### src/rtl/macro.sv
// macro.sv: bus-width defines shared by the AHB arbiter and its users.
`ifndef AHB_MACRO_SV
`define AHB_MACRO_SV
`define AHB_ADDR_BITS 32
`define AHB_DATA_BITS 32
`endif

### src/rtl/ahb_arb_pkg.sv
// ahb_arb_pkg: master ids and AHB transfer encodings for the arbiter.
package ahb_arb_pkg;
    typedef enum logic [1:0] {
        MST_DEFAULT = 2'd0,
        MST_M1      = 2'd1,
        MST_M2      = 2'd2
    } mst_e;
    localparam logic [1:0] IDLE   = 2'b00;
    localparam logic [1:0] BUSY   = 2'b01;
    localparam logic [1:0] NONSEQ = 2'b10;
    localparam logic [1:0] SEQ    = 2'b11;
    localparam logic [2:0] HSIZE_WORD = 3'b010;
endpackage

### src/rtl/ahb_grant_select.sv
// ahb_grant_select: combinational next-grant choice; M2 over M1, or round-robin
// with a hold limit when ARB_ROUND_ROBIN_EN is defined.
module ahb_grant_select
    import ahb_arb_pkg::*;
`ifdef ARB_ROUND_ROBIN_EN
#(
    parameter int HOLD_MAX = 16
)
`endif
(
    input  logic i_req1,
    input  logic i_req2,
`ifdef ARB_ROUND_ROBIN_EN
    input  mst_e i_grant,
    input  mst_e i_last,
    input  logic [$clog2(HOLD_MAX+1)-1:0] i_hold_cnt,
`endif
    output mst_e o_next
);
`ifdef ARB_ROUND_ROBIN_EN
    localparam int CW = $clog2(HOLD_MAX + 1);
    mst_e w_tie;
    // A parked bus hands a tie to whoever did not own last; an owner keeps it until its quota runs out.
    assign w_tie = (i_grant == MST_DEFAULT) ? ((i_last == MST_M1) ? MST_M2 : MST_M1)
                 : (i_hold_cnt >= CW'(HOLD_MAX - 1)) ? ((i_grant == MST_M1) ? MST_M2 : MST_M1)
                 : i_grant;
    assign o_next = (i_req1 && i_req2) ? w_tie : i_req2 ? MST_M2 : i_req1 ? MST_M1 : MST_DEFAULT;
`else
    assign o_next = i_req2 ? MST_M2 : i_req1 ? MST_M1 : MST_DEFAULT;
`endif
endmodule

### src/rtl/ahb_arbiter_mux.sv
// ahb_arbiter_mux: two-master AHB arbiter and bus mux, parking on an IDLE default master.
// Define ARB_ROUND_ROBIN_EN for round-robin arbitration with a HOLD_MAX quota.
`include "macro.sv"
module ahb_arbiter_mux
    import ahb_arb_pkg::*;
#(
    parameter int ADDR_W = `AHB_ADDR_BITS,
    parameter int DATA_W = `AHB_DATA_BITS
`ifdef ARB_ROUND_ROBIN_EN
    , parameter int HOLD_MAX = 16
`endif
) (
    input  logic              clk,
    input  logic              rst,
    input  logic              HBUSREQ_M1,
    input  logic              HBUSREQ_M2,
    input  logic              HLOCK_M1,
    input  logic              HLOCK_M2,
    input  logic [ADDR_W-1:0] HADDR_M1,
    input  logic [ADDR_W-1:0] HADDR_M2,
    input  logic [1:0]        HTRANS_M1,
    input  logic [1:0]        HTRANS_M2,
    input  logic              HWRITE_M1,
    input  logic              HWRITE_M2,
    input  logic [2:0]        HSIZE_M1,
    input  logic [2:0]        HSIZE_M2,
    input  logic [DATA_W-1:0] HWDATA_M1,
    input  logic [DATA_W-1:0] HWDATA_M2,
    input  logic              HREADY,
    output logic              HGRANT_M1,
    output logic              HGRANT_M2,
    output logic [1:0]        HMASTER,
    output logic              HMASTLOCK,
    output logic [ADDR_W-1:0] HADDR,
    output logic [1:0]        HTRANS,
    output logic              HWRITE,
    output logic [2:0]        HSIZE,
    output logic [DATA_W-1:0] HWDATA
);
    mst_e r_grant, r_hmaster, r_hmaster_d, w_next, w_grant_d;
    logic r_mastlock, w_lock_g, w_hold;

    assign w_lock_g  = (r_grant == MST_M1 && HLOCK_M1) || (r_grant == MST_M2 && HLOCK_M2);
    // Locked owners and bursts in flight (BUSY/SEQ on the bus) keep the grant.
    assign w_hold    = w_lock_g || HTRANS == BUSY || HTRANS == SEQ;
    assign w_grant_d = w_hold ? r_grant : w_next;

    always_ff @(posedge clk) begin
        if (rst) begin
            r_grant     <= MST_DEFAULT;
            r_hmaster   <= MST_DEFAULT;
            r_hmaster_d <= MST_DEFAULT;
            r_mastlock  <= 1'b0;
        end else if (HREADY) begin
            r_grant     <= w_grant_d;
            r_hmaster   <= r_grant;
            r_hmaster_d <= r_hmaster;
            r_mastlock  <= w_lock_g;
        end
    end

`ifdef ARB_ROUND_ROBIN_EN
    localparam int CW = $clog2(HOLD_MAX + 1);
    logic [CW-1:0] r_hold_cnt;
    mst_e          r_last;
    logic          w_other_req;

    assign w_other_req = (r_grant == MST_M1 && HBUSREQ_M2) || (r_grant == MST_M2 && HBUSREQ_M1);

    always_ff @(posedge clk) begin
        if (rst) begin
            r_hold_cnt <= '0;
            r_last     <= MST_M1;
        end else if (HREADY) begin
            r_hold_cnt <= (w_grant_d != r_grant) ? '0
                        : (w_other_req && r_hold_cnt != CW'(HOLD_MAX)) ? r_hold_cnt + 1'b1
                        : r_hold_cnt;
            if (r_grant != MST_DEFAULT) r_last <= r_grant;
        end
    end

    ahb_grant_select #(.HOLD_MAX(HOLD_MAX)) u_sel (
        .i_req1     (HBUSREQ_M1),
        .i_req2     (HBUSREQ_M2),
        .i_grant    (r_grant),
        .i_last     (r_last),
        .i_hold_cnt (r_hold_cnt),
        .o_next     (w_next)
    );
`else
    ahb_grant_select u_sel (
        .i_req1 (HBUSREQ_M1),
        .i_req2 (HBUSREQ_M2),
        .o_next (w_next)
    );
`endif

    assign HGRANT_M1 = r_grant == MST_M1;
    assign HGRANT_M2 = r_grant == MST_M2;
    assign HMASTER   = r_hmaster;
    assign HMASTLOCK = r_mastlock;
    assign HADDR     = r_hmaster == MST_M1 ? HADDR_M1  : r_hmaster == MST_M2 ? HADDR_M2  : '0;
    assign HTRANS    = r_hmaster == MST_M1 ? HTRANS_M1 : r_hmaster == MST_M2 ? HTRANS_M2 : IDLE;
    assign HWRITE    = r_hmaster == MST_M1 ? HWRITE_M1 : r_hmaster == MST_M2 ? HWRITE_M2 : 1'b0;
    assign HSIZE     = r_hmaster == MST_M1 ? HSIZE_M1  : r_hmaster == MST_M2 ? HSIZE_M2  : 3'b000;
    assign HWDATA    = r_hmaster_d == MST_M1 ? HWDATA_M1 : r_hmaster_d == MST_M2 ? HWDATA_M2 : '0;
endmodule

### config.mk
export PLATFORM = asap7
export DESIGN_NAME = ahb_arbiter_mux
export DESIGN_NICKNAME = d
export VERILOG_FILES = /design/src/rtl/ahb_arb_pkg.sv /design/src/rtl/ahb_grant_select.sv /design/src/rtl/ahb_arbiter_mux.sv
export VERILOG_INCLUDE_DIRS = /design/src /design/src/rtl
export SDC_FILE = /design/constraint.sdc
export NUM_CORES = 1
export LEC_CHECK = 0
export ABC_AREA = 1
export ABC_CLOCK_PERIOD_IN_PS = 200
export BUFFER_PORTS_ARGS = -buffer_cell BUFx2_ASAP7_75t_R
export CAP_MARGIN = 20
export CORE_MARGIN = 1.2
export CORE_UTILIZATION = 30
export CORNER = BC
export CTS_BUF_LIST = BUFx16f_ASAP7_75t_R
export DETAILED_ROUTE_END_ITERATION = 10
export PLACE_DENSITY = 0.93
export SYNTH_ARGS = -nofsm -noshare
export SYNTH_HDL_FRONTEND = slang
export SYNTH_SLANG_ARGS = --single-unit
### constraint.sdc
# times in ps, capacitances in fF
create_clock -name clk -period 200 [get_ports clk]
set_input_delay 50 -clock clk [delete_from_list [all_inputs] [get_ports clk]]
set_output_delay 50 -clock clk [all_outputs]
set_load 3 [all_outputs]
Word level (Yosys, flattened, before mapping)
Index checks and enable logic that the tools add are counted.

storage, ports and cells
  flip-flop bits (word level) = 7
  latch bits = 0
  bits in writable memories = 0
  bits in read-only memories = 0
  input bits = 147
  memories kept = 0

cells by class
  add/subtract/negate cells = 0
  multipliers = 0
  div/mod/pow operators = 0
  $lt $le $gt $ge = 0
  eq/ne operators = 8
  shift operators = 0
  muxes and demuxes = 12
  bitwise logic cells = 1
  reductions and logical operators = 6

operator list
  kind                                            number
  2-to-1 mux 32 bit                               4
  == test 2 x 1 -> 1 bit (second input constant)  4
  == test 2 bit (second input constant)           4
  2-to-1 mux 2 bit                                3
  2-to-1 mux 3 bit                                2
  logical OR 1 bit                                3
  2-to-1 mux 1 bit                                3
  logical AND 1 bit                               2
  AND reduction 2 bit                             1
  NOT 1 bit                                       1

Longest topological paths before layout
Gate-level depths: netlist of run 1.

  word-level depth = 8
  depth in mapped cells = 6
  mapped depth without buffers = 6

Modules after synthesis
From an unflattened synthesis of run 1, not the netlist that was laid out.

unflattened totals
  cells, all modules = 135
  area, all modules = 17.000 µm²

by module, submodules not included
  module            times used  cells each  area an instance (µm²)  sequential area each (µm²)
  ahb_arbiter_mux   1           132         16.723                  2.041
  ahb_grant_select  1           3           0.277                   0.000

Least setup slack after synthesis of run 1
Ideal clock, no wire load.

  kind = register to output
  from = register r_hmaster[0], in the netlist HMASTER[0]
  to = output port HADDR[13]
  arrival = 130.4 ps
  data required time = 150.0 ps
  setup slack = 19.6 ps
  cell stages (with the launch flop) = 6
  path through = DFFHQNx1 > INVx4 > NOR2x2 > BUFx6f > BUFx3 > AO22x2

between the ends
  longest elaborated chain between the ends = 3
  elaborated cells on any way between the ends = 4
  those cells by class = eq/ne (2); mux (2)

RTL lines
  element                 line                    RTL
  start, declared         ahb_arbiter_mux.sv:40   mst_e r_grant, r_hmaster, r_hmaster_d, w_next, w_grant_d;
  start signal, assigned  ahb_arbiter_mux.sv:56   r_hmaster <= r_grant;
  == test 2 bit           ahb_arbiter_mux.sv:102  assign HADDR = r_hmaster == MST_M1 ? HADDR_M1 : r_hmaster == MST_M2 ? HADDR_M2 : '0;
  2-to-1 mux 32 bit       ahb_arbiter_mux.sv:102
  2-to-1 mux 32 bit *     ahb_arbiter_mux.sv:102
  end, declared           ahb_arbiter_mux.sv:34   output logic [ADDR_W-1:0] HADDR,

Every way passes the cells marked *; elsewhere a longest branch is shown, timed or not.

Worst setup path after layout of run 1
  from = register r_hmaster[0], in the netlist HMASTER[0]
  to = output port HADDR[0]

Same word-level chain as after synthesis.

==> results of run 1 <==
==> synthesized netlist by cell type <==
cell and count:
AO22x1 49, AND3x1 1, INVx2 2, NAND3x1 2, BUFx3 4, AO22x2 20, NOR2x2 2, OA21x2 8
NOR2x1 6, BUFx2 8, INVx1 7, OAI21x1 3, NAND2x2 1, NAND2x1 5, BUFx6f 2, AOI211x1 1
AOI21x1 3, AOI22x1 1, INVx4 2, DFFHQNx1 7
==> state kept, by name (all words and copies together), names as in the netlist <==
signal,cells
HMASTER,2
HMASTLOCK,1
r_grant,2
r_hmaster_d,2
==> cells by family (layout without fill, tap and decap cells) <==
family	after synthesis	after routing
AOI/OAI and AO/OA	85	85
buffers and inverters	25	257
and+or+nand+nor	17	17
DFF	7	7
==> cell usage in the layout (no fill, tap or decap) <==
cell      count
BUFx16f       3
OA21x2        8
AO22x2       53
AO22x1       16
INVx2         2
DFFHQNx2      2
AOI211x1      1
INVx1         8
NAND3x1       2
AOI22x1       1
AND3x1        1
BUFx3        12
DFFHQNx1      5
BUFx2       167
NOR2x1        6
BUFx6f       60
AOI21x1       3
NOR2x2        2
NAND2x1       3
BUFx4f        2
INVx4         2
BUFx12f       1
OAI21x1       3
NAND2x2       3
==> final timing paths <==
check                             endpoint  depth (start not counted)  slack [ps]       start
worst min-delay path            r_grant[0]                          2          35         rst
worst min register to register   HMASTLOCK                          1          45   HMASTLOCK
worst max register to register  r_grant[0]                          8          41  HMASTER[0]
worst max-delay path              HADDR[0]                          5         -11  HMASTER[0]
==> layer usage <==
| layer | up-vias | share of wire, % | global-route usage (%) | wire (µm) |
|---|---|---|---|---|
| M1 | 999 | - | - | - |
| M2 | 1272 | 29 | 19.2 | 299 |
| M3 | 323 | 42 | 20.9 | 432 |
| M4 | 150 | 14 | 6.21 | 145 |
| M5 | 0 | 15 | 9.14 | 150 |
| M6 | 0 | 0 | 0 | 0 |
| M7 | - | 0 | 0 | 0 |
==> timing repair <==
| action | in CTS | in global routing |
|---|---|---|
| gates cloned | 7 | 1 |
| gates resized for setup | 101 | 62 |
| pin swaps | 7 | 27 |
| endpoints found under the setup margin | 70 | 70 |
| setup buffers | 7 | 1 |
==> report_power, final <==
group	internal, mW	switching, mW
registers	0.0576	0.00345
logic	0.176	0.120
clock network	0.137	0.0335
total	0.370	0.157
==> stage by stage <==
stage,setup TNS (ps),instance area [µm²],std cells
finish,-381,41.3,420
CTS,-217,38.9,418
global route,-635,41.3,420
global placement,0,34.0,400
detailed placement,0,34.0,400
floorplan,0,16.9,134
==> area by class of cell <==
type                    instances  share of cell area, %
inverters                      11                   1.45
repair buffers                242                   54.4
flip-flops and latches          7                   5.01
clock buffers                   3                   2.33
clock inverters                 1                  0.106
well taps                      54                   3.81
multi-input cells             102                   32.9
==> qor.yml, run 1 <==
status: "finished with violations"
violations: "setup timing"
antenna_cells: 0
multi_input_area_um2: 13.6
arrival_ps: 161
whs_ps: 34.8
cts-root-buf: "BUFx16f"
leakage_nw: 29.4
yosys.area.top_type: "AO22x1"
finClkSkew_ps: 0.705
drv_cap: 0
die_x_um: 9.90
grt_overflow: 0
hold_violations: 0
grt_usage_pct: 11.2
viasPerCell: 6.53
nets: 514
htreeDepth: 1
p_per_area_mw_per_mm2: 12800
maxSlewViolCount: 0
firstDrtPassIters: 4
syn_inst: 134
regArea_um2: 2.07
avgRoutedWirePerCell_um: 2.45
fin_util_pct: 76.0
critPathBufInv: 3
cp_slowest_stage_delay_ps: 45
required_ps: 150
cts.clk_slew.worst_paths_ps: 6
synth-seq-cells: 7
dp_hpwl_um: 742
core_area_um2: 54.3
synth_fp_nets: 281
startpoint_type: "flop"
setup_ws_ps: -11.2
crit_top_cell: "BUFx3"
ios: 222
area_delta_synth_final_pct: 145
fillCellCount: 236
cts_tree: "done"
yosys-top-cells-area: "AO22x1 38%, AO22x2 17%, DFFHQNx1 12%"
initial_utilization_pct: 31.0
synth_comb_area_leader: "compound AO/OA/AOI/OAI gates"
grt_pass1_vias: 2819
period_share_pct: 106
drtIter0Drc: 37
seq_area_frac_synth_pct: 12.1
die_h_um: 9.90
ant_nets: 0
clkLatencyLatePin_ps: 27
synth_xor_area_share_pct: 0
tightest_slew_ps: 37.8
fin_crit_ps: 211
ys_warn_count: 1
yosys.cell_types.count: 20
wl_mm: 1.03
synth-simple-area-share_pct: 10.7
drive_gt1_share_pct: 86.6
drc: 0
design.die.area_um2: 97.9
grt_max_degree: 33
io_buffer_count: 221
synth-compound-area-share_pct: 66.3
fp-row-count: 27
cts-buffers-inserted: 3
cts.path.max_buffers: 2
grt_pass1_wl_mm: 1.40
crit_chain: "BUFx3, NOR2x2, BUFx3, AO22x1, BUFx2"
slowest_stage: "DFFHQNx2"
synth_top_cell_area_share_pct: 38.1
ctsHoldBuffers: 0
ir_worst_vdd_uv: 4510
cp_top_family: "buffers and inverters"
cp-end-kind: "primary output"
avgSynthCellArea_um2: 0.126
power_mw: 0.527
place_ws_ps: 8.43
max-slew-margin-rel_pct: 88.2
setup_violations: 66
timing.fmax_mhz: 4730
synthAdderAreaFrac_pct: 0
crit_path_max_fanout: 7
clock_sinks: 7
syn_area_um2: 16.9
rsz0062_at_grt: "yes"
min_path_type: "in2reg"
path_class: "reg2out"
num_vias: 2744
gp_congestion: 0.547
Note: power is estimated with default switching activity, not from simulation.
==> inputs of run 2 (changes only) <==
--- a/config.mk
+++ b/config.mk
@@ -16,6 +16,7 @@
 export CTS_BUF_LIST = BUFx16f_ASAP7_75t_R
 export DETAILED_ROUTE_END_ITERATION = 10
 export PLACE_DENSITY = 0.93
+export SETUP_SLACK_MARGIN = 50.0
 export SYNTH_ARGS = -nofsm -noshare
 export SYNTH_HDL_FRONTEND = slang
 export SYNTH_SLANG_ARGS = --single-unit
==> qor.yml, run 2 (same netlist as run 1, synthesis figures left out) <==
status: "finished with violations"
violations: "setup timing"
crit_chain: "INVx4, NOR2x2, BUFx4f, AO22x2, BUFx2"
design.die.area_um2: 97.9  # unchanged
cts_tree: "done"
period_share_pct: 107  # +1.7 points
cp_slowest_stage_delay_ps: 50  # +5 ps
path_class: "reg2out"
io_buffer_count: 221  # unchanged
worstReg2RegStart: "HMASTER[0]"
area_delta_synth_final_pct: 161
die_h_um: 9.90  # unchanged
grt_max_degree: 15  # -55%
dp_cells: 404  # +1.0%
num_vias: 3031  # +10%
whs_path_depth: 2  # unchanged
hold_path_startpoint: "rst"
setup_ws_ps: -14.7  # -3.45 ps
dp_hpwl_um: 811  # +9.2%
final_common_cell: "BUFx2"
ant_nets: 0  # unchanged
hold_violations: 0  # unchanged
core_area_um2: 54.3  # unchanged
max-slew-margin-rel_pct: 88.0  # -0.17 points
wl_m3_um: 549  # +27%
finClkSkew_ps: 1.25  # +0.545 ps
drv_cap: 0  # unchanged
viasPerCell: 6.95  # +6.4%
ff2ff_setup_slack_ps: 39  # -2 ps
antenna_cells: 0  # unchanged
reg2reg_depth: 8  # unchanged
grt_usage_pct: 14.1  # +2.9 points
setup_violations: 70  # +6.1%
cp-end-kind: "primary output"
ctsHoldBuffers: 0  # unchanged
drive_gt1_share_pct: 91.6  # +5.0 points
wl_m4_um: 176  # +21%
rsz0062_at_grt: "yes"
ir_worst_vdd_uv: 5460  # +21%
final_area_um2: 43.9  # +6.4%
leakage_nw: 32.8  # +12%
clock_sinks: 7  # unchanged
nets: 530  # +3.1%
die_x_um: 9.90  # unchanged
critPathBufInv: 3  # unchanged
drc: 0  # unchanged
fin_crit_ps: 215  # +3.45 ps
place_area_um2: 35.1  # +3.2%
fin_util_pct: 80.9  # +4.9 points
grt_pass1_vias: 2946  # +4.5%
whs_ps: 34.5  # -0.321 ps
tightest_slew_ps: 38.3  # +0.534 ps
clkLatencyLatePin_ps: 27  # about the same
min_to: "r_grant[0]"
fillCellCount: 224  # -5.1%
m2_length_um: 316  # +5.7%
arrival_ps: 165  # +3 ps
firstDrtPassIters: 4  # unchanged
fin_setup_tns_ps: -461  # -79.6 ps
p_per_area_mw_per_mm2: 12700  # -0.41%
most-common-layout-cells: "158 x BUFx2, 75 x BUFx6f, 66 x AO22x2"
wl_mm: 1.22  # +19%
slowest_stage: "DFFHQNx2"
cts-buffers-inserted: 3  # unchanged
place_ws_ps: 14.3  # +5.89 ps
grt_overflow: 0  # unchanged
maxSlewViolCount: 0  # unchanged
required_ps: 150  # about the same
fp-row-count: 27  # unchanged
grt_pass1_wl_mm: 1.71  # +22%
drtIter0Drc: 54  # +46%
power_mw: 0.559  # +6.0%
cp_top_family: "flip-flops"
cts-root-buf: "BUFx16f"
gp_congestion: 0.592  # +8.3%
initial_utilization_pct: 31.0  # unchanged
min_path_type: "in2reg"
r2r_end: "r_grant[0]"
cts.path.max_buffers: 2  # unchanged
stdcell_count: 436  # +3.8%
startpoint_type: "flop"
ios: 222  # unchanged
timing.fmax_mhz: 4660  # -1.6%
crit_path_max_fanout: 7  # unchanged
cts.clk_slew.worst_paths_ps: 6  # about the same
htreeDepth: 1  # unchanged
avgRoutedWirePerCell_um: 2.80  # +15%
## run 2: area by class of cell
class / count / area [µm²] / share of cell area, %
clock buffer: 3 / 0.962 / 2.19
sequential: 7 / 2.07 / 4.71
timing repair buffer: 258 / 24.7 / 56.3
inverter: 11 / 0.612 / 1.39
multi-input combinational: 102 / 14.0 / 31.8
tap: 54 / 1.57 / 3.58
clock inverter: 1 / 0.0437 / 0.0995
## run 2: worst max-delay path by stage
stage	startpoint	end	slack, ps	depth (start not counted)
global route	HMASTER[1]	HADDR[4]	-17	5
detailed placement	HMASTER[0]	HADDR[0]	14	5
finish	HMASTER[1]	HADDR[4]	-15	5
CTS	HMASTER[0]	HADDR[4]	-12	5
floorplan	HMASTER[1]	HADDR[13]	25	5
global placement	HMASTER[0]	HADDR[0]	17	5
## run 2: layer usage
layer,vias to the layer above,GRT usage [%],part of all wire (%)
M7,-,0,0
M6,2,0,0
M5,2,10.9,15
M4,157,7.32,14
M3,394,28.2,45
M2,1445,23.2,26
M1,1031,-,-
## run 2: repair_timing
item,CTS,global route
gates cloned,8,1
resized for setup,152,13
pin swaps,33,3
setup endpoints to repair,74,76
setup buffers,15,4
## run 2: worst register-to-register path, stage delays in order (launching register included)
cell      delay (ps)
DFFHQNx2          45
BUFx3             19
NOR2x2            16
BUFx3             19
NAND2x2            7
NAND2x2           10
BUFx3             16
OAI21x1            9
AOI21x1           10
## run 2: report_power, final
part           switching [mW]  internal [mW]
sequential            0.00345         0.0576
combinational           0.131          0.194
clock                  0.0354          0.137
total                   0.170          0.389
==> inputs of run 3 (changes only) <==
--- a/config.mk
+++ b/config.mk
@@ -10,12 +10,14 @@
 export ABC_CLOCK_PERIOD_IN_PS = 200
 export BUFFER_PORTS_ARGS = -buffer_cell BUFx2_ASAP7_75t_R
 export CAP_MARGIN = 20
+export CELL_PAD_IN_SITES_DETAIL_PLACEMENT = 1
+export CELL_PAD_IN_SITES_GLOBAL_PLACEMENT = 2
 export CORE_MARGIN = 1.2
-export CORE_UTILIZATION = 30
+export CORE_UTILIZATION = 13
 export CORNER = BC
 export CTS_BUF_LIST = BUFx16f_ASAP7_75t_R
 export DETAILED_ROUTE_END_ITERATION = 10
-export PLACE_DENSITY = 0.93
+export PLACE_DENSITY = 0.92
 export SETUP_SLACK_MARGIN = 50.0
 export SYNTH_ARGS = -nofsm -noshare
 export SYNTH_HDL_FRONTEND = slang
==> qor.yml, run 3 (same netlist as run 1, synthesis figures left out) <==
status: "finished with violations"
violations: "setup timing"
wl_m4_um: 123  # -30%
most-common-layout-cells: "147 x BUFx2, 77 x BUFx6f, 62 x AO22x2"
tightest_slew_ps: 38.7  # +0.324 ps
m2_length_um: 372  # +18%
arrival_ps: 162  # -3 ps
p_per_area_mw_per_mm2: 12300  # -3.0%
nets: 525  # -0.94%
multi_input_area_um2: 13.8  # -0.84%
initial_utilization_pct: 13.4  # -18 points
fp-row-count: 41  # +52%
timing.fmax_mhz: 4710  # +1.2%
rsz0062_at_grt: "yes"
r2r_end: "r_grant[0]"
finClkSkew_ps: 0.675  # -0.575 ps
startpoint_type: "flop"
drtIter0Drc: 31  # -43%
worstReg2RegStart: "HMASTER[0]"
ios: 222  # unchanged
min_to: "r_grant[1]"
hold_violations: 0  # unchanged
grt_overflow: 0  # unchanged
slowest_stage: "DFFHQNx2"
place_area_um2: 35.4  # +1.0%
ant_nets: 0  # unchanged
required_ps: 150  # about the same
leakage_nw: 33.4  # +2.0%
fillCellCount: 768  # +240%
clkLatencyLatePin_ps: 27  # about the same
period_share_pct: 106  # -1.3 points
reg2reg_depth: 7  # -1
ff2ff_setup_slack_ps: 40  # about the same
crit_path_max_fanout: 20  # +13
wl_m3_um: 463  # -16%
drc: 0  # unchanged
io_buffer_count: 221  # unchanged
cts.clk_slew.worst_paths_ps: 6  # about the same
avgRoutedWirePerCell_um: 2.38  # -15%
setup_violations: 70  # unchanged
dp_hpwl_um: 837  # +3.2%
grt_max_degree: 21  # +6
ctsHoldBuffers: 0  # unchanged
crit_chain: "BUFx3, NOR2x2, BUFx6f, AO22x2, BUFx3"
path_class: "reg2out"
final_common_cell: "BUFx2"
cp_slowest_stage_delay_ps: 45  # -5 ps
grt_usage_pct: 6.49  # -7.6 points
firstDrtPassIters: 2  # -2
hold_path_startpoint: "rst"
die_h_um: 13.8  # +39%
ir_worst_vdd_uv: 4080  # -25%
maxSlewViolCount: 0  # unchanged
regArea_um2: 2.07  # unchanged
whs_path_depth: 2  # unchanged
fin_util_pct: 35.9  # -45 points
cp-end-kind: "primary output"
place_ws_ps: 8.71  # -5.61 ps
max-slew-margin-rel_pct: 87.9  # -0.10 points
cts_tree: "done"
fin_setup_tns_ps: -464  # -2.62 ps
grt_pass1_wl_mm: 1.58  # -7.4%
core_area_um2: 126  # +130%
design.die.area_um2: 190  # +94%
whs_ps: 34.4  # -0.0411 ps
critPathBufInv: 3  # unchanged
cts.path.max_buffers: 2  # unchanged
cts-buffers-inserted: 3  # unchanged
crit_top_cell: "BUFx3"
grt_pass1_vias: 2772  # -5.9%
fin_crit_ps: 212  # -2.51 ps
cp_top_family: "buffers and inverters"
min_path_type: "in2reg"
viasPerCell: 5.79  # -17%
gp_congestion: 0.558  # -5.7%
htreeDepth: 1  # unchanged
final_area_um2: 45.1  # +2.7%
wl_mm: 1.09  # -11%
setup_ws_ps: -12.2  # +2.51 ps
drive_gt1_share_pct: 90.2  # -1.4 points
drv_cap: 0  # unchanged
die_x_um: 13.8  # +39%
cts-root-buf: "BUFx16f"
num_vias: 2657  # -12%
antenna_cells: 0  # unchanged
clock_sinks: 7  # unchanged
area_delta_synth_final_pct: 168
## run 3: cell count changes in the layout (fill, tap and decap cells not counted)
cell	previous run	this run
BUFx12f	0	4
BUFx3	22	24
BUFx4f	3	1
NAND2x2	3	2
BUFx6f	75	77
BUFx2	158	147
AO22x1	3	7
NAND2x1	3	4
AO22x2	66	62
## run 3: stage by stage
stage,total power [mW],std cells
2_1_floorplan,0.184,134
3_3_place_gp,0.295,428
3_5_place_dp,0.296,428
4_1_cts,0.540,452
5_1_grt,0.573,459
6_report,0.556,459
## run 3: area by class of cell
| type | count | share of cell area [%] |
|---|---|---|
| clock inverter | 1 | 0.0969 |
| timing repair buffer | 253 | 55.9 |
| multi-input combinational | 102 | 30.7 |
| inverter | 11 | 1.36 |
| clock buffer | 3 | 2.13 |
| sequential | 7 | 4.59 |
| tap | 82 | 5.30 |
## run 3: how the worst max path moves through the flow
| stage | from | end | cells after the start |
|---|---|---|---|
| after CTS | HMASTER[0] | HADDR[7] | 5 |
| after detailed placement | HMASTER[0] | HTRANS[0] | 6 |
| after floorplan | HMASTER[1] | HADDR[13] | 5 |
| after global routing | HMASTER[0] | HADDR[22] | 5 |
| final | HMASTER[0] | HADDR[19] | 5 |
| after global placement | HMASTER[0] | HTRANS[0] | 6 |
## run 3: routing by layer
metal	part of all wire, %	GRT usage, %	vias up
M1	-	-	1021
M2	34	11.7	1240
M3	42	12.4	257
M4	11	3.59	139
M5	12	4.46	0
M6	0	0	0
M7	0	0	-
## run 3: worst register-to-register path: stages (launching register included)
cell and delay (ps):
DFFHQNx2 45, BUFx3 17, NOR2x2 12, BUFx6f 18, BUFx3 21, AOI22x1 15, NAND3x1 11, AOI21x1 10
## run 3: timing repair
action / in CTS / in global routing
pin swaps: 12 / 10
setup buffers: 13 / 5
setup endpoints to repair: 76 / 76
gates cloned: 7 / 2
gates resized for setup: 152 / 30
## run 3: report_power, final
group | leakage [nW] | total (mW) | switching, mW | internal (mW)
logic | 31.2 | 0.324 | 0.125 | 0.199
registers | 1.22 | 0.0610 | 0.00334 | 0.0576
clock network | 0.995 | 0.171 | 0.0338 | 0.137
